--- src/rtl/ws2811_frame_sequencer_if.sv ---
// Pixel-memory read port and pixel-word handshake between the frame sequencer
// (master) and the memory / bit-encoder side (slave).
interface ws2811_frame_sequencer_if #(
    parameter int ADDR_W = 8
);
    logic [ADDR_W-1:0] mem_addr;
    logic              mem_rd;
    logic [23:0]       mem_data;
    logic [23:0]       pix_data;
    logic              pix_valid;
    logic              pix_ready;

    modport master (
        output mem_addr, mem_rd, pix_data, pix_valid,
        input  mem_data, pix_ready
    );

    modport slave (
        input  mem_addr, mem_rd, pix_data, pix_valid,
        output mem_data, pix_ready
    );
endinterface

--- src/rtl/ws2811_frame_sequencer.sv ---
// Walks pixel memory once per frame, hands each GRB word to the bit encoder,
// then holds the WS2811 latch gap. Frames come from start or a periodic timer.
module ws2811_frame_sequencer #(
    parameter int NUM_PIXELS   = 50,
    parameter int ADDR_W       = 8,
    parameter int LATCH_CYCLES = 800,
    parameter int FRAME_PERIOD = 266_667
) (
    input  logic                            CLK,
    input  logic                            RST,
    input  logic                            start,
    input  logic                            auto_en,
    ws2811_frame_sequencer_if.master        bus,
    output logic                            busy,
    output logic                            frame_done
);
    localparam int IDX_W = (NUM_PIXELS > 1)   ? $clog2(NUM_PIXELS)   : 1;
    localparam int LAT_W = (LATCH_CYCLES > 1) ? $clog2(LATCH_CYCLES) : 1;
    localparam int FRM_W = (FRAME_PERIOD > 1) ? $clog2(FRAME_PERIOD) : 1;

    localparam logic [IDX_W-1:0] IDX_LAST = IDX_W'(NUM_PIXELS - 1);
    localparam logic [LAT_W-1:0] LAT_LOAD = LAT_W'(LATCH_CYCLES - 1);
    localparam logic [FRM_W-1:0] FRM_LAST = FRM_W'(FRAME_PERIOD - 1);

    typedef enum logic [2:0] {
        IDLE    = 3'd0,
        FETCH   = 3'd1,
        WAIT    = 3'd2,
        PRESENT = 3'd3,
        LATCH   = 3'd4
    } state_t;

    state_t            state;
    state_t            state_nxt;
    logic [IDX_W-1:0]  idx;
    logic [LAT_W-1:0]  lat_cnt;
    logic [FRM_W-1:0]  frm_cnt;
    logic              pending;
    logic [23:0]       pix_word;

    logic tick;
    logic req;
    logic trigger;
    logic handshake;
    logic last_pix;
    logic lat_zero;

    assign tick      = (frm_cnt == FRM_LAST);
    assign req       = start | (tick & auto_en);
    // A request seen while busy is parked in pending and picked up from IDLE.
    assign trigger   = req | pending;
    assign handshake = (state == PRESENT) & bus.pix_ready;
    assign last_pix  = (idx == IDX_LAST);
    assign lat_zero  = (lat_cnt == '0);

    always_ff @(posedge CLK) begin
        if (RST) state <= IDLE;
        else     state <= state_nxt;
    end

    always_comb begin
        state_nxt = state;
        case (state)
            IDLE:    if (trigger) state_nxt = FETCH;
            FETCH:   state_nxt = WAIT;
            WAIT:    state_nxt = PRESENT;
            PRESENT: if (handshake) state_nxt = last_pix ? LATCH : FETCH;
            LATCH:   if (lat_zero) state_nxt = IDLE;
            default: state_nxt = IDLE;
        endcase
    end

    always_comb begin
        busy          = (state != IDLE);
        bus.mem_rd    = (state == FETCH);
        bus.mem_addr  = ADDR_W'(idx);
        bus.pix_valid = (state == PRESENT);
        bus.pix_data  = pix_word;
        frame_done    = (state == LATCH) & lat_zero;
    end

    always_ff @(posedge CLK) begin
        if (RST) begin
            idx      <= '0;
            lat_cnt  <= '0;
            frm_cnt  <= '0;
            pending  <= 1'b0;
            pix_word <= '0;
        end else begin
            frm_cnt <= tick ? '0 : frm_cnt + 1'b1;

            // IDLE always consumes pending, so clearing it there is the same
            // as clearing it on the trigger that leaves IDLE.
            if (state == IDLE)  pending <= 1'b0;
            else if (req)       pending <= 1'b1;

            case (state)
                IDLE:    if (trigger) idx <= '0;
                WAIT:    pix_word <= bus.mem_data;
                PRESENT: begin
                    if (handshake) begin
                        if (last_pix) lat_cnt <= LAT_LOAD;
                        else          idx     <= idx + 1'b1;
                    end
                end
                LATCH:   if (!lat_zero) lat_cnt <= lat_cnt - 1'b1;
                default: ;
            endcase
        end
    end
endmodule

--- src/flat_wrapper.sv ---
// flat-port wrapper written by rule: the top's interface ports become plain ports
module ws2811_frame_sequencer_flat 
#(
    parameter int NUM_PIXELS   = 50,
    parameter int ADDR_W       = 8,
    parameter int LATCH_CYCLES = 800,
    parameter int FRAME_PERIOD = 266_667
)
  (CLK, RST, start, auto_en, busy, frame_done, bus_mem_addr, bus_mem_rd, bus_pix_data, bus_pix_valid, bus_mem_data, bus_pix_ready);
  ws2811_frame_sequencer_if #(.ADDR_W(ADDR_W)) bus_i ();
  input  logic CLK;
  input  logic RST;
  input  logic start;
  input  logic auto_en;
  output logic busy;
  output logic frame_done;
  output wire logic [$bits(bus_i.mem_addr)-1:0] bus_mem_addr;
  output wire logic [$bits(bus_i.mem_rd)-1:0] bus_mem_rd;
  output wire logic [$bits(bus_i.pix_data)-1:0] bus_pix_data;
  output wire logic [$bits(bus_i.pix_valid)-1:0] bus_pix_valid;
  input wire logic [$bits(bus_i.mem_data)-1:0] bus_mem_data;
  input wire logic [$bits(bus_i.pix_ready)-1:0] bus_pix_ready;
  assign bus_mem_addr = bus_i.mem_addr;
  assign bus_mem_rd = bus_i.mem_rd;
  assign bus_pix_data = bus_i.pix_data;
  assign bus_pix_valid = bus_i.pix_valid;
  assign bus_i.mem_data = bus_mem_data;
  assign bus_i.pix_ready = bus_pix_ready;
  ws2811_frame_sequencer #(.NUM_PIXELS(NUM_PIXELS), .ADDR_W(ADDR_W), .LATCH_CYCLES(LATCH_CYCLES), .FRAME_PERIOD(FRAME_PERIOD)) u_core (.CLK(CLK), .RST(RST), .start(start), .auto_en(auto_en), .bus(bus_i), .busy(busy), .frame_done(frame_done));
endmodule
--- config.mk ---
export PLATFORM = asap7
export DESIGN_NAME = ws2811_frame_sequencer_flat
export DESIGN_NICKNAME = d
export VERILOG_FILES = /design/src/rtl/ws2811_frame_sequencer_if.sv /design/src/rtl/ws2811_frame_sequencer.sv /design/src/flat_wrapper.sv
export SDC_FILE = /design/constraint.sdc
export NUM_CORES = 1
export LEC_CHECK = 0
export BUFFER_PORTS_ARGS = -buffer_cell BUFx2_ASAP7_75t_R
export CAP_MARGIN = 30
export CORE_MARGIN = 1
export CORE_UTILIZATION = 50
export CORNER = BC
export CTS_CLUSTER_DIAMETER = 25
export CTS_CLUSTER_SIZE = 20
export DETAILED_ROUTE_END_ITERATION = 10
export PLACE_DENSITY = 0.88
export SLEW_MARGIN = 5
export SYNTH_ARGS = -nofsm -noshare
export SYNTH_HDL_FRONTEND = slang
export SYNTH_SLANG_ARGS = --single-unit
--- constraint.sdc ---
# times in ps, capacitances in fF
create_clock -name CLK -period 250 [get_ports CLK]
set_input_delay 0 -clock CLK [delete_from_list [all_inputs] [get_ports CLK]]
set_output_delay 0 -clock CLK [all_outputs]
set_load 0.5 [all_outputs]
--- asap7_excerpts/config.mk ---
# From asap7/config.mk (excerpt)
# A value set with ?= is a default, which the design's own settings replace.
export DONT_USE_CELLS          = *x1p*_ASAP7* *xp*_ASAP7*
export DONT_USE_CELLS          += SDF* ICG*
export IO_PLACER_H             ?= M4
export IO_PLACER_V             ?= M5
export PLACE_DENSITY ?= 0.60
export MIN_ROUTING_LAYER       ?= M2
export MIN_CLK_ROUTING_LAYER   ?= M4
export MAX_ROUTING_LAYER       ?= M7
--- asap7_excerpts/tech.lef ---
# From asap7/lef/asap7_tech_1x_201209.lef (excerpt)
LAYER M1
  TYPE ROUTING ;
  DIRECTION VERTICAL ;
  PITCH 0.036 ;
  WIDTH 0.018 ;
END M1
LAYER M2
  TYPE ROUTING ;
  DIRECTION HORIZONTAL ;
  WIDTH 0.018 ;
  PITCH 0.045 0.036 ;
END M2
LAYER M3
  TYPE ROUTING ;
  DIRECTION VERTICAL ;
  PITCH 0.036 ;
  WIDTH 0.018 ;
END M3
LAYER M4
  TYPE ROUTING ;
  DIRECTION HORIZONTAL ;
  PITCH 0.048 ;
  WIDTH 0.024 ;
END M4
LAYER M5
  TYPE ROUTING ;
  DIRECTION VERTICAL ;
  PITCH 0.048 ;
  WIDTH 0.024 ;
END M5
LAYER M6
  TYPE ROUTING ;
  DIRECTION HORIZONTAL ;
  PITCH 0.064 ;
  WIDTH 0.032 ;
END M6
LAYER M7
  TYPE ROUTING ;
  DIRECTION VERTICAL ;
  PITCH 0.064 ;
  WIDTH 0.032 ;
  TYPE ROUTING ;
  DIRECTION VERTICAL ;
END M7
# From asap7/lef/asap7sc7p5t_28_R_1x_220121a.lef (excerpt)
SITE asap7sc7p5t
  CLASS CORE ;
  SIZE 0.054 BY 0.270 ;
END asap7sc7p5t
--- asap7_excerpts/setRC.tcl ---
# From asap7/setRC.tcl (excerpt)
# Resistance in kohm and capacitance in fF, per um of wire. Final timing uses extracted values instead.
set_layer_rc -layer M2 -resistance 4.62311E-02 -capacitance 1.84542E-01
set_layer_rc -layer M3 -resistance 3.63251E-02 -capacitance 1.53955E-01
set_layer_rc -layer M4 -resistance 2.03083E-02 -capacitance 1.89434E-01
set_layer_rc -layer M5 -resistance 1.93005E-02 -capacitance 1.71593E-01
set_layer_rc -layer M6 -resistance 1.18619E-02 -capacitance 1.76146E-01
set_layer_rc -layer M7 -resistance 1.25311E-02 -capacitance 1.47030E-01
set_wire_rc -signal -resistance 3.23151E-02 -capacitance 1.73323E-01
set_wire_rc -clock -resistance 5.13971E-02 -capacitance 1.44549E-01
--- asap7_excerpts/cells.lib ---
/* Excerpt of the cell library that the flow read, with its values unchanged. It holds, for a
   selection of cell families, the type with the most instances after synthesis of run 1. Some cells
   of the worst setup path after layout of run 1 are included. Delay tables are given for some arcs
   of that path, cut to the rows and columns near its slews and loads. All files have the units and
   conditions of the first. Everything else is left out. */
/* asap7/lib/NLDM/asap7sc7p5t_INVBUF_RVT_FF_nldm_220122.lib.gz */
library (asap7sc7p5t_INVBUF_RVT_FF_nldm_211120) {
  delay_model : table_lookup;
  capacitive_load_unit (1,ff);
  leakage_power_unit : "1pW";
  time_unit : "1ps";
  voltage_unit : "1V";
  input_threshold_pct_fall : 50;
  input_threshold_pct_rise : 50;
  nom_temperature : 0;
  nom_voltage : 0.77;
  output_threshold_pct_fall : 50;
  output_threshold_pct_rise : 50;
  slew_lower_threshold_pct_fall : 10;
  slew_lower_threshold_pct_rise : 10;
  slew_upper_threshold_pct_fall : 90;
  slew_upper_threshold_pct_rise : 90;
  operating_conditions (PVT_0P77V_0C) {
    process : 1;
    temperature : 0;
    voltage : 0.77;
  }
  cell (INVx1_ASAP7_75t_R) {
    area : 0.04374;
    leakage_power () {
      value : 32.6162;
    }
    pin (Y) {
      direction : output;
      function : "!A";
      max_capacitance : 46.08;
    }
    pin (A) {
      direction : input;
      capacitance : 0.683716;
      rise_capacitance : 0.683678;
      fall_capacitance : 0.683716;
    }
  }
}
/* asap7/lib/NLDM/asap7sc7p5t_OA_RVT_FF_nldm_211120.lib.gz */
library (asap7sc7p5t_OA_RVT_FF_nldm_211120) {
  cell (OA211x2_ASAP7_75t_R) {
    area : 0.11664;
    leakage_power () {
      value : 109.87;
    }
    pin (Y) {
      direction : output;
      function : "(A1 * B * C) + (A2 * B * C)";
      max_capacitance : 92.16;
    }
    pin (A1) {
      direction : input;
      capacitance : 0.541166;
      rise_capacitance : 0.536639;
      fall_capacitance : 0.541166;
    }
    pin (A2) {
      direction : input;
      capacitance : 0.570419;
      rise_capacitance : 0.570067;
      fall_capacitance : 0.570419;
    }
    pin (B) {
      direction : input;
      capacitance : 0.437017;
      rise_capacitance : 0.437017;
      fall_capacitance : 0.430291;
    }
    pin (C) {
      direction : input;
      capacitance : 0.447261;
      rise_capacitance : 0.447261;
      fall_capacitance : 0.439142;
    }
  }
}
/* asap7/lib/NLDM/asap7sc7p5t_SIMPLE_RVT_FF_nldm_211120.lib.gz */
library (asap7sc7p5t_SIMPLE_RVT_FF_nldm_250407) {
  lu_table_template (delay_template_7x7) {
    variable_1 : input_net_transition;
    variable_2 : total_output_net_capacitance;
  }
  cell (AND2x4_ASAP7_75t_R) {
    area : 0.1458;
    pin (Y) {
      direction : output;
      function : "(A * B)";
      max_capacitance : 184.32;
      timing () {
        related_pin : "B";
        timing_sense : positive_unate;
        timing_type : combinational;
        cell_rise (delay_template_7x7) {
          index_1 ("5, 10");
          index_2 ("2.88, 5.76");
          values ( \
            "14.0492, 16.5452", \
            "15.5063, 17.9984" \
          );
        }
      }
    }
    pin (A) {
      direction : input;
      capacitance : 1.12829;
      rise_capacitance : 1.12829;
      fall_capacitance : 1.10568;
    }
    pin (B) {
      direction : input;
      capacitance : 1.0873;
      rise_capacitance : 1.08537;
      fall_capacitance : 1.0873;
    }
  }
  cell (AND3x1_ASAP7_75t_R) {
    area : 0.08748;
    cell_leakage_power : 64.4823;
    leakage_power () {
      value : 64.4823;
    }
    pin (Y) {
      direction : output;
      function : "(A * B * C)";
      max_capacitance : 46.08;
    }
    pin (A) {
      direction : input;
      capacitance : 0.653322;
      rise_capacitance : 0.652422;
      fall_capacitance : 0.653322;
    }
    pin (B) {
      direction : input;
      capacitance : 0.612447;
      rise_capacitance : 0.612447;
      fall_capacitance : 0.601276;
    }
    pin (C) {
      direction : input;
      capacitance : 0.645417;
      rise_capacitance : 0.645417;
      fall_capacitance : 0.633478;
    }
  }
  cell (NAND2x1_ASAP7_75t_R) {
    area : 0.08748;
    cell_leakage_power : 73.0228;
    leakage_power () {
      value : 73.0228;
    }
    pin (Y) {
      direction : output;
      function : "(!A) + (!B)";
      max_capacitance : 46.08;
    }
    pin (A) {
      direction : input;
      capacitance : 1.07898;
      rise_capacitance : 1.07898;
      fall_capacitance : 1.04531;
    }
    pin (B) {
      direction : input;
      capacitance : 1.08055;
      rise_capacitance : 1.07894;
      fall_capacitance : 1.08055;
    }
  }
  cell (OR3x1_ASAP7_75t_R) {
    area : 0.08748;
    pin (Y) {
      direction : output;
      function : "(A) + (B) + (C)";
      max_capacitance : 46.08;
      timing () {
        related_pin : "C";
        timing_sense : positive_unate;
        timing_type : combinational;
        cell_fall (delay_template_7x7) {
          index_1 ("20, 40");
          index_2 ("0.72, 1.44, 2.88, 5.76");
          values ( \
            "22.3352, 24.8895, 29.1497, 36.5426", \
            "24.8863, 27.5249, 31.9081, 39.4055" \
          );
        }
      }
    }
    pin (A) {
      direction : input;
      capacitance : 0.653695;
      rise_capacitance : 0.653695;
      fall_capacitance : 0.652467;
    }
    pin (B) {
      direction : input;
      capacitance : 0.613187;
      rise_capacitance : 0.60146;
      fall_capacitance : 0.613187;
    }
    pin (C) {
      direction : input;
      capacitance : 0.646268;
      rise_capacitance : 0.633163;
      fall_capacitance : 0.646268;
    }
  }
  cell (OR4x1_ASAP7_75t_R) {
    area : 0.10206;
    pin (Y) {
      direction : output;
      function : "(A) + (B) + (C) + (D)";
      max_capacitance : 46.08;
      timing () {
        related_pin : "C";
        timing_sense : positive_unate;
        timing_type : combinational;
        cell_fall (delay_template_7x7) {
          index_1 ("20, 40");
          index_2 ("0.72, 1.44, 2.88");
          values ( \
            "27.6714, 30.5369, 35.2469", \
            "30.6466, 33.6204, 38.3894" \
          );
        }
      }
    }
    pin (A) {
      direction : input;
      capacitance : 0.65693;
      rise_capacitance : 0.65693;
      fall_capacitance : 0.65538;
    }
    pin (B) {
      direction : input;
      capacitance : 0.613645;
      rise_capacitance : 0.602144;
      fall_capacitance : 0.613645;
    }
    pin (C) {
      direction : input;
      capacitance : 0.612334;
      rise_capacitance : 0.599666;
      fall_capacitance : 0.612334;
    }
    pin (D) {
      direction : input;
      capacitance : 0.630443;
      rise_capacitance : 0.61667;
      fall_capacitance : 0.630443;
    }
  }
  cell (OR5x1_ASAP7_75t_R) {
    area : 0.11664;
    pin (Y) {
      direction : output;
      function : "(A) + (B) + (C) + (D) + (E)";
      max_capacitance : 46.08;
      timing () {
        related_pin : "A";
        timing_sense : positive_unate;
        timing_type : combinational;
        cell_fall (delay_template_7x7) {
          index_1 ("20, 40, 80");
          index_2 ("2.88, 5.76");
          values ( \
            "36.6507, 45.1517", \
            "41.723, 50.2192", \
            "49.1674, 57.8134" \
          );
        }
      }
    }
    pin (A) {
      direction : input;
      capacitance : 0.56734;
      rise_capacitance : 0.56734;
      fall_capacitance : 0.565436;
    }
    pin (B) {
      direction : input;
      capacitance : 0.522478;
      rise_capacitance : 0.511084;
      fall_capacitance : 0.522478;
    }
    pin (C) {
      direction : input;
      capacitance : 0.520474;
      rise_capacitance : 0.508527;
      fall_capacitance : 0.520474;
    }
    pin (D) {
      direction : input;
      capacitance : 0.52088;
      rise_capacitance : 0.508005;
      fall_capacitance : 0.52088;
    }
    pin (E) {
      direction : input;
      capacitance : 0.561649;
      rise_capacitance : 0.547954;
      fall_capacitance : 0.561649;
    }
  }
  cell (XOR2x2_ASAP7_75t_R) {
    area : 0.16038;
    pin (Y) {
      direction : output;
      function : "(A * !B) + (!A * B)";
      max_capacitance : 92.16;
      timing () {
        related_pin : "B";
        timing_sense : non_unate;
        timing_type : combinational;
        cell_rise (delay_template_7x7) {
          index_1 ("5, 10, 20");
          index_2 ("1.44, 2.88, 5.76");
          values ( \
            "23.7563, 26.3745, 30.8549", \
            "25.3921, 28.0178, 32.4869", \
            "28.3523, 30.9757, 35.4471" \
          );
        }
      }
    }
    pin (A) {
      direction : input;
      capacitance : 0.995826;
      rise_capacitance : 0.918719;
      fall_capacitance : 0.995826;
    }
    pin (B) {
      direction : input;
      capacitance : 1.08174;
      rise_capacitance : 1.08174;
      fall_capacitance : 1.0752;
    }
  }
}
/* asap7/lib/NLDM/asap7sc7p5t_SEQ_RVT_FF_nldm_220123.lib */
library (asap7sc7p5t_SEQ_RVT_FF_nldm_220123) {
  lu_table_template (delay_template_7x7) {
    variable_1 : input_net_transition;
    variable_2 : total_output_net_capacitance;
  }
  cell (DFFHQNx1_ASAP7_75t_R) {
    area : 0.2916;
    leakage_power () {
      value : 150.698;
    }
    pin (QN) {
      direction : output;
      function : "IQN";
      max_capacitance : 46.08;
      timing () {
        related_pin : "CLK";
        timing_sense : non_unate;
        timing_type : rising_edge;
        cell_fall (delay_template_7x7) {
          index_1 ("20, 40");
          index_2 ("2.88, 5.76, 11.52");
          values ( \
            "45.8049, 54.6668, 69.46", \
            "49.7248, 58.5865, 73.3693" \
          );
        }
      }
    }
    pin (CLK) {
      direction : input;
      capacitance : 0.52201;
      rise_capacitance : 0.517449;
      fall_capacitance : 0.52201;
    }
    pin (D) {
      direction : input;
      capacitance : 0.62135;
      rise_capacitance : 0.62135;
      fall_capacitance : 0.619256;
    }
    ff (IQN,IQNN) {
      clocked_on : "CLK";
      next_state : "!D";
    }
  }
}
; The excerpt's cells in the synthesized netlist of run 1
[synth_cell_usage]
columns = cell_type, n, area_um2
row1 = DFFHQNx1, 63, 18.371
row2 = NAND2x1, 46, 4.024
row3 = INVx1, 44, 1.925
row4 = OA211x2, 30, 3.499
row5 = AND3x1, 27, 2.362
row6 = OR3x1, 9, 0.787
row7 = OR4x1, 6, 0.612
row8 = XOR2x2, 4, 0.642
row9 = AND2x4, 1, 0.146
row10 = OR5x1, 1, 0.117
row11 = other types (18), 102, 9.929
row12 = all cells, 333, 42.413

; Cell delays on the worst setup path of the routed design of run 1
; Extracted parasitics: loads include the wires, and delays are computed at the effective capacitance, not at the whole load.
[layout_path_start]
kind = register to register
launch_clk_at_ps = 44.6
[layout_path_arcs]
columns = cell_type, pins, edges, input_wire_delay_ps, input_slew_ps, fanout, output_load_fF, cell_delay_ps, t_out_ps
row1 = DFFHQNx1, CLK -> QN, rise -> fall, 0.0, 23.0, 4, 3.81, 49.1, 93.7
row2 = OR4x1, C -> Y, fall -> fall, 0.2, 30.1, 2, 1.54, 32.4, 126.3
row3 = OR4x1, D -> Y, fall -> fall, 0.1, 14.5, 4, 3.06, 34.9, 161.3
row4 = OR5x1, A -> Y, fall -> fall, 0.2, 22.5, 4, 4.16, 40.9, 202.4
row5 = OR3x1, C -> Y, fall -> fall, 0.2, 30.3, 2, 1.88, 27.5, 230.1
row6 = XOR2x2, B -> Y, fall -> rise, 0.1, 15.1, 1, 1.13, 26.3, 256.5
row7 = AND2x4, B -> Y, rise -> rise, 0.1, 8.1, 1, 0.68, 13.0, 269.6
[layout_path_end]
t_arrival_ps = 269.7
t_required_ps = 288.6
slack_ps = 18.9

==> results_dict.tcl, run 1 <==
set metrics [dict create \
    outcome "completed" \
    cts_tree "built" \
    yosysTopAreaCellShare_pct 43.3 \
    power_density_mw_per_mm2 18200 \
    ys_types 28 \
    ys_ff_latch 63 \
    num_vias 3566 \
    cp.required_ps 289 \
    numClockSinks 63 \
    hold_viol_final 0 \
    post-route-min-period_ps 231 \
    coreArea_um2 81.8 \
    grt_max_degree 50 \
    path_clk_slew_ps 24 \
    die_area_um2 126 \
    relSlewSlack_pct 72.6 \
    m4RoutedLength_um 84 \
    synth_ff_type "DFFHQNx1" \
    worstSetupStartpointType "flip-flop" \
    syn_to_final_growth_pct 33.7 \
    skew_ps 4.19 \
    tns_ps 0 \
    cts_buffers 9 \
    max_clock_freq_mhz 4330 \
    dpl.cell_count 456 \
    nNetsFinal 512 \
    ios 65 \
    cts.path.max_buffers 2 \
    drv_slew 0 \
    synth_area_leaders "DFFHQNx1, NAND2x1, OA211x2, AND3x1, INVx1" \
    overflow 0 \
    wirelength_um 949 \
    worst_slack_ps 18.9 \
    seq_area_frac_synth_pct 43.3 \
    crit_path_end_kind "flip-flop" \
    yosysWarnings 1 \
    drt-m2-wl_um 337 \
    post-route-drc-count 0 \
    crit_type "reg -> reg" \
    syn-cell-area_um2 42.4 \
    multi_input_area_um2 20.8 \
    place_area_um2 48.7 \
    synth_common_cells "DFFHQNx1, NAND2x1, INVx1" \
    worst_slew_pin_slew_ps 87.5 \
    wl_per_cell_um 1.71 \
    vias_per_cell 6.44 \
    fin_area_um2 56.7 \
    min_path_cells 5 \
    synthArstFlopShare_pct 0 \
    grt_pass1_wl_um 1560 \
    hold_class "in -> reg" \
    die_w_um 11.2 \
    holdBufCountCts 82 \
    min_period_over_period_pct 92.4 \
    rrSetupSlack_ps 19 \
    synthCells 333 \
    leakage_nw 35.3 \
    layoutNonFillerInstCount 554 \
    seq_area_um2 18.4 \
    drive_gt1_share_pct 48.8 \
    grt_pass1_vias 3404 \
    synth_top_area_cell "DFFHQNx1" \
    num_antenna_cells 0 \
    port_buffers 62 \
    rsz0062_at_grt "false" \
    cts_root_buffer "BUFx2" \
    reg2reg_depth 6 \
    drtPass1Iterations 3 \
    ir_drop_mv 5.22 \
    cts_setup_buffers 0 \
    yosysMostFrequentCell "DFFHQNx1" \
    hold_ws_ps 3.05 \
    cts.repair.resized 0 \
    drv_cap 0 \
    die_h_um 11.2 \
    cp_max_fo 4 \
    dp_hpwl_um 554 \
    ant_nets 0 \
    num_rows 33 \
    arrival_ps 270 \
    htreeDepth 3 \
    avgSynthCellArea_um2 0.127 \
    fillers 314 \
    place_ws_ps 20.0 \
    wl_m3_um 487 \
    insertion_delay_ps 47 \
    gp_congestion 0.524 \
    finalSetupViolCount 0 \
    drt_iter0_markers 179 \
    initial_utilization_pct 51.9 \
    grtUsageTotal_pct 9.55 \
]
[critical path, cell delays in order, from the launching register on]
cell,delay [ps]
DFFHQNx1,49
OR4x1,32
OR4x1,35
OR5x1,41
OR3x1,28
XOR2x2,26
AND2x4,13
[power by group]
group / internal [mW] / switching [mW] / total [mW]
Clock: 0.192 / 0.145 / 0.337
Sequential: 0.425 / 0.0238 / 0.449
Combinational: 0.142 / 0.106 / 0.248
Total: 0.759 / 0.274 / 1.03
[layer usage]
metal / vias to the layer above / track usage (%) / share of wire, %
M7: - / 0 / 0
M6: 0 / 0 / 0
M5: 0 / 3.89 / 4.2
M4: 46 / 2.74 / 8.9
M3: 218 / 19.8 / 51
M2: 1868 / 20.0 / 36
M1: 1434 / - / -
[layout make-up]
| cell class | count | share of cell area, % |
|---|---|---|
| inverters | 45 | 3.50 |
| clock inverters | 2 | 0.309 |
| well taps | 66 | 3.39 |
| flip-flops and latches | 63 | 32.4 |
| clock buffers | 14 | 3.29 |
| tie cells | 2 | 0.154 |
| multi-input cells | 207 | 36.6 |
| repair buffers | 155 | 20.3 |
[flip-flops by register name, indices dropped and copies added, names as in the netlist]
signal	count
u_core.bus.pix_data	24
u_core.frm_cnt	19
u_core.lat_cnt	10
u_core.idx	6
u_core.state	3
u_core.pending	1
[stage by stage]
step	power (mW)	util (%)
finish	1.03	69.3
floorplan	0.608	-
global placement	0.658	59.5
detailed placement	0.661	59.5
global route	1.06	69.3
CTS	1.03	69.3
[cells by family after synthesis]
group,count (synthesis),synth area share [%]
other cells,1,0.103
compound gates,72,19.5
simple gates,131,28.0
buf+inv,62,7.63
flops,63,43.3
xor+xnor,4,1.51
[cells in the final DEF (no fill, tap or decap)]
cell | netlist | final
BUFx2 | 16 | 154
DFFHQNx1 | 63 | 62
NAND2x1 | 46 | 46
INVx1 | 44 | 44
OA211x2 | 30 | 30
AND3x1 | 27 | 27
AND2x2 | 14 | 14
NOR2x1 | 10 | 10
AO21x1 | 10 | 10
BUFx3 | 1 | 10
OR3x1 | 9 | 9
AND4x1 | 9 | 9
OA21x2 | 9 | 9
AO32x1 | 7 | 7
OR2x2 | 6 | 6
OR4x1 | 6 | 6
OAI21x1 | 6 | 6
AOI211x1 | 4 | 4
XOR2x2 | 4 | 4
AOI21x1 | 4 | 4
BUFx12 | 0 | 3
TIELOx1 | 1 | 2
INVx2 | 1 | 1
AND5x1 | 1 | 1
AO22x1 | 1 | 1
OR5x1 | 1 | 1
NOR3x1 | 1 | 1
AND2x4 | 1 | 1
AO33x2 | 1 | 1
INVx5 | 0 | 1
INVx3 | 0 | 1
BUFx24 | 0 | 1
BUFx6f | 0 | 1
DFFHQNx2 | 0 | 1
[final timing paths]
check,start,endpoint
max,u_core.frm_cnt[2],u_core.frm_cnt[18]
max reg2reg,u_core.frm_cnt[2],u_core.frm_cnt[18]
min reg2reg,u_core.lat_cnt[1],u_core.lat_cnt[1]
min,bus_pix_ready,u_core.state[1]
Power figures use the tool's default switching activity.
==> run 2: changes to the inputs <==
--- a/config.mk
+++ b/config.mk
@@ -7,13 +7,13 @@
 export LEC_CHECK = 0
 export BUFFER_PORTS_ARGS = -buffer_cell BUFx2_ASAP7_75t_R
 export CAP_MARGIN = 30
-export CORE_MARGIN = 1
-export CORE_UTILIZATION = 50
+export CORE_UTILIZATION = 33
 export CORNER = BC
 export CTS_CLUSTER_DIAMETER = 25
 export CTS_CLUSTER_SIZE = 20
 export DETAILED_ROUTE_END_ITERATION = 10
-export PLACE_DENSITY = 0.88
+export PLACE_DENSITY = 0.67
+export RECOVER_POWER = 100
 export SLEW_MARGIN = 5
 export SYNTH_ARGS = -nofsm -noshare
 export SYNTH_HDL_FRONTEND = slang
==> run 2 against run 1 <==
  * Sequential share of layout area about the same
  * Clock power down 17%
  * Critical path depth unchanged
  * Die area grew 42%
  * Combinational power down 2%
  * Sequential power barely moved
  * Core utilization is 24 points lower
  * Cell area rose by 0.10%
  * Clock-buffer cell count decreased by 1
==> results_dict.tcl, run 2 (synthesis gave the netlist of run 1 again) <==
set metrics [dict create \
    crit_chain "OR4x1 -> OR4x1 -> OR5x1 -> OR3x1 -> XOR2x2 -> AND2x4" \
    num_rows 41 \
    crit_type "reg -> reg" \
    combPwrFrac_pct 25.0 \
    cts_buffers 9 \
    dp_hpwl_um 571 \
    drt_iter0_markers 125 \
    grtUsageTotal_pct 6.19 \
    cp.required_ps 288 \
    layoutNonFillerInstCount 569 \
    coreArea_um2 125 \
    die_area_um2 178 \
    ir_drop_mv 8.69 \
    post-route-min-period_ps 228 \
    vias_per_cell 6.08 \
    grt_max_degree 30 \
    die_w_um 13.3 \
    grt_pass1_vias 3347 \
    nNetsFinal 512 \
    dpl.cell_count 472 \
    largest_register_ffs 24 \
    gp_congestion 0.521 \
    critPathMaxStageDelay_ps 47 \
    hold_class "in -> reg" \
    ios 65 \
    rsz0062_at_grt "false" \
    post-route-drc-count 0 \
    cts.repair.resized 0 \
    htreeDepth 3 \
    tns_ps 0 \
    cp_slowest_cell "DFFHQNx1" \
    port_buffers 62 \
    worst_slew_pin_slew_ps 77.1 \
    finish.utilization_pct 45.4 \
    crit_path_end_kind "flip-flop" \
    place_ws_ps 18.5 \
    drtPass1Iterations 4 \
    internal-power_mw 0.713 \
    pwr-share-clk_pct 28.8 \
    grt_pass1_wl_um 1450 \
    path_clk_slew_ps 16 \
    hold_ws_ps 7.30 \
    cts.path.max_buffers 2 \
    cts_tree "built" \
    layout_commonest_cell "BUFx2" \
    drv_slew 0 \
    final_cell_mix "BUFx2, DFFHQNx1, NAND2x1" \
    cts_setup_buffers 0 \
    path_delay_family "simple AND/OR/NAND/NOR gates" \
    ant_nets 0 \
    wirelength_um 850 \
    insertion_delay_ps 46 \
    worst_slack_ps 22.3 \
    seqPwrFrac_pct 46.2 \
    max_clock_freq_mhz 4390 \
    min_period_over_period_pct 91.1 \
    numClockSinks 63 \
    cts_root_buffer "BUFx4" \
    critPathMostFrequentCell "OR4x1" \
    worstSetupStartpointType "flip-flop" \
    arrival_ps 266 \
    finalSetupViolCount 0 \
    skew_ps 3.08 \
    swShare_pct 26.8 \
    leakage_nw 34.8 \
    wl_per_cell_um 1.49 \
    num_antenna_cells 0 \
    crit_buf_inv 0 \
    outcome "completed" \
    drive_gt1_share_pct 48.7 \
    num_vias 3461 \
    drv_cap 0 \
    syn_to_final_growth_pct 33.8 \
    hold_viol_final 0 \
    overflow 0 \
    cp_max_fo 4 \
    relSlewSlack_pct 75.9 \
    die_h_um 13.3 \
    p_sw_mw 0.261 \
    power_density_mw_per_mm2 17200 \
    initial_utilization_pct 33.9 \
]
## run 2: worst paths after layout
check	startpoint	end	slack [ps]	depth (start not counted)
max	u_core.frm_cnt[2]	u_core.frm_cnt[18]	22	6
min reg2reg	u_core.lat_cnt[1]	u_core.lat_cnt[1]	45	1
max reg2reg	u_core.frm_cnt[2]	u_core.frm_cnt[18]	22	6
min	bus_pix_ready	u_core.state[1]	7	5
## run 2: power by group through the flow
| stage | clock network [mW] | logic (mW) | registers, mW |
|---|---|---|---|
| after CTS | 0.287 | 0.244 | 0.449 |
| after detailed placement | 0 | 0.201 | 0.463 |
| after global routing | 0.298 | 0.257 | 0.451 |
| after floorplan | 0 | 0.146 | 0.462 |
| final | 0.280 | 0.244 | 0.450 |
| after global placement | 0 | 0.199 | 0.462 |
## run 2: area by class of cell
cell class,instances,area (um^2)
sequential,63,18.4
fill,595,68.2
clock inverter,2,0.146
tap,82,2.39
timing repair buffer,155,11.5
tie,2,0.0875
inverter,45,1.98
clock buffer,13,1.50
multi-input combinational,207,20.8
## run 2: through the flow
stage | power [mW] | cell area, um^2
final | 0.974 | 56.8
after global routing | 1.01 | 56.8
after CTS | 0.980 | 56.8
after detailed placement | 0.664 | 49.3
after global placement | 0.662 | 49.3
after floorplan | 0.608 | 42.5
## run 2: worst min-delay path: cells and delay by family
family	cells	cell delay [ps]
buf+inv	2	23
compound gates	1	19
simple gates	2	23
## run 2: routing by layer
| metal | track usage (%) | vias up | wire length, um |
|---|---|---|---|
| M3 | 11.4 | 190 | 383 |
| M1 | - | 1433 | - |
| M4 | 2.73 | 52 | 80 |
| M6 | 0 | 0 | 0 |
| M2 | 13.9 | 1786 | 347 |
| M7 | 0 | - | 0 |
| M5 | 2.57 | 0 | 38 |
## run 2: timing repair
| item | in CTS | in global routing |
|---|---|---|
| endpoints found under the setup margin | 0 | 0 |
| hold endpoints to repair | 33 | 1 |
| hold buffers | 81 | 1 |
==> run 3: changes to the inputs <==
--- a/config.mk
+++ b/config.mk
@@ -14,6 +14,7 @@
 export DETAILED_ROUTE_END_ITERATION = 10
 export PLACE_DENSITY = 0.67
 export RECOVER_POWER = 100
+export REMOVE_ABC_BUFFERS = 1
 export SLEW_MARGIN = 5
 export SYNTH_ARGS = -nofsm -noshare
 export SYNTH_HDL_FRONTEND = slang
==> run 3 against run 2 <==
  * Routed wire length is 1.4% higher
  * Register-to-register slack better by 2 ps
  * Largest power group unchanged
  * Cell area is 0.46% higher
  * Combinational power is essentially flat
  * Sequential power about the same
  * First-iteration DRC count fell by 34%
==> results_dict.tcl, run 3 (synthesis gave the netlist of run 1 again) <==
set metrics [dict create \
    overflow 0 \
    cp.required_ps 289 \
    worst_slew_pin_slew_ps 76.1 \
    cts_buffers 9 \
    coreArea_um2 125 \
    hp-start "auto_en" \
    drive_gt1_share_pct 48.5 \
    seq_area_um2 18.4 \
    multi_input_area_um2 20.8 \
    finalSetupViolCount 0 \
    fillers 588 \
    hold_path_end "u_core.pending" \
    dpl.cell_count 472 \
    cts_tree "built" \
    cts.path.max_buffers 2 \
    htreeDepth 3 \
    skew_ps 3.04 \
    final_cell_mix "BUFx2, DFFHQNx1, NAND2x1" \
    arrival_ps 264 \
    grt_pass1_vias 3316 \
    max_clock_freq_mhz 4440 \
    relSlewSlack_pct 76.2 \
    worstSetupStartpointType "flip-flop" \
    cp_max_fo 7 \
    drt_iter0_markers 82 \
    drtPass1Iterations 4 \
    dp_hpwl_um 564 \
    outcome "completed" \
    grt_max_degree 42 \
    ir_drop_mv 8.20 \
    die_w_um 13.3 \
    drv_cap 0 \
    layoutNonFillerInstCount 569 \
    wirelength_um 862 \
    min_path_cells 4 \
    reg2reg_depth 7 \
    rrSetupSlack_ps 25 \
    largest_register_ffs 24 \
    path_clk_slew_ps 16 \
    place_area_um2 49.1 \
    cts.repair.resized 0 \
    rr_endpoint "u_core.frm_cnt[13]" \
    nNetsFinal 511 \
    gp_congestion 0.529 \
    power_density_mw_per_mm2 18200 \
    worst_slack_ps 24.7 \
    ios 65 \
    ant_nets 0 \
    crit_type "reg -> reg" \
    grtUsageTotal_pct 6.07 \
    numClockSinks 63 \
    wl_per_cell_um 1.51 \
    post-route-drc-count 0 \
    hold_viol_final 0 \
    layout_commonest_cell "BUFx2" \
    num_rows 41 \
    drv_slew 0 \
    min_period_over_period_pct 90.1 \
    holdBufCountCts 81 \
    cts_root_buffer "BUFx4" \
    syn_to_final_growth_pct 34.4 \
    crit_path_end_kind "flip-flop" \
    grt_pass1_wl_um 1420 \
    r2r_start "u_core.frm_cnt[2]" \
    p_total_mw 1.04 \
    initial_utilization_pct 33.9 \
    cts_setup_buffers 0 \
    post-route-min-period_ps 225 \
    leakage_nw 35.0 \
    num_antenna_cells 0 \
    rsz0062_at_grt "false" \
    die_h_um 13.3 \
    vias_per_cell 6.01 \
    fin_area_um2 57.0 \
    num_vias 3421 \
    place_ws_ps 21.7 \
    insertion_delay_ps 47 \
    die_area_um2 178 \
    hold_class "in -> reg" \
    port_buffers 62 \
]
==> run 3: how the worst max path moves through the flow <==
stage	end	startpoint	slack, ps	cells past startpoint
after floorplan	u_core.state[1]	u_core.state[2]	-23	4
after global placement	u_core.frm_cnt[18]	u_core.frm_cnt[2]	24	6
after detailed placement	u_core.frm_cnt[18]	u_core.frm_cnt[2]	22	6
after CTS	u_core.frm_cnt[18]	u_core.frm_cnt[2]	26	6
after global routing	u_core.bus.pix_data[7]	u_core.state[2]	20	6
final	u_core.frm_cnt[13]	u_core.frm_cnt[2]	25	7
==> run 3: area by class of cell <==
class / instances / share of cell area (%)
tap: 82 / 4.19
timing repair buffer: 154 / 19.8
inverter: 45 / 3.48
sequential: 63 / 32.2
clock buffer: 14 / 3.40
multi-input combinational: 207 / 36.4
tie: 2 / 0.153
clock inverter: 2 / 0.332
==> run 3: routing by layer <==
metal  vias up  global-route usage (%)  wire length, um
M1        1432                       -                -
M2        1763                    12.9              343
M3         175                    11.8              409
M4          51                    2.28               69
M5           0                    2.76               40
M6           0                       0                0
M7           -                       0                0
==> run 3: through the flow <==
step / TNS [ps] / hold WS, ps / util (%)
after CTS: 0 / 0.0956 / 45.8
after detailed placement: 0 / 22.3 / 39.3
after global routing: 0 / 0.412 / 45.6
after global placement: 0 / 22.0 / 39.3
final: 0 / 1.83 / 45.6
after floorplan: -26.0 / -5.27 / -
==> run 3: worst max-delay path, cell delays in order (launching register included) <==
cell      delay, ps
DFFHQNx1         47
OR4x1            32
OR4x1            29
BUFx2            22
OR3x1            30
OR3x1            27
NAND2x1           9
OA211x2          20
==> run 3: report_power, final <==
| group | leakage (nW) | switching (mW) | total [mW] | internal [mW] |
|---|---|---|---|---|
| clock | 1.78 | 0.148 | 0.348 | 0.200 |
| sequential | 10.3 | 0.0226 | 0.449 | 0.427 |
| combinational | 22.9 | 0.102 | 0.242 | 0.139 |
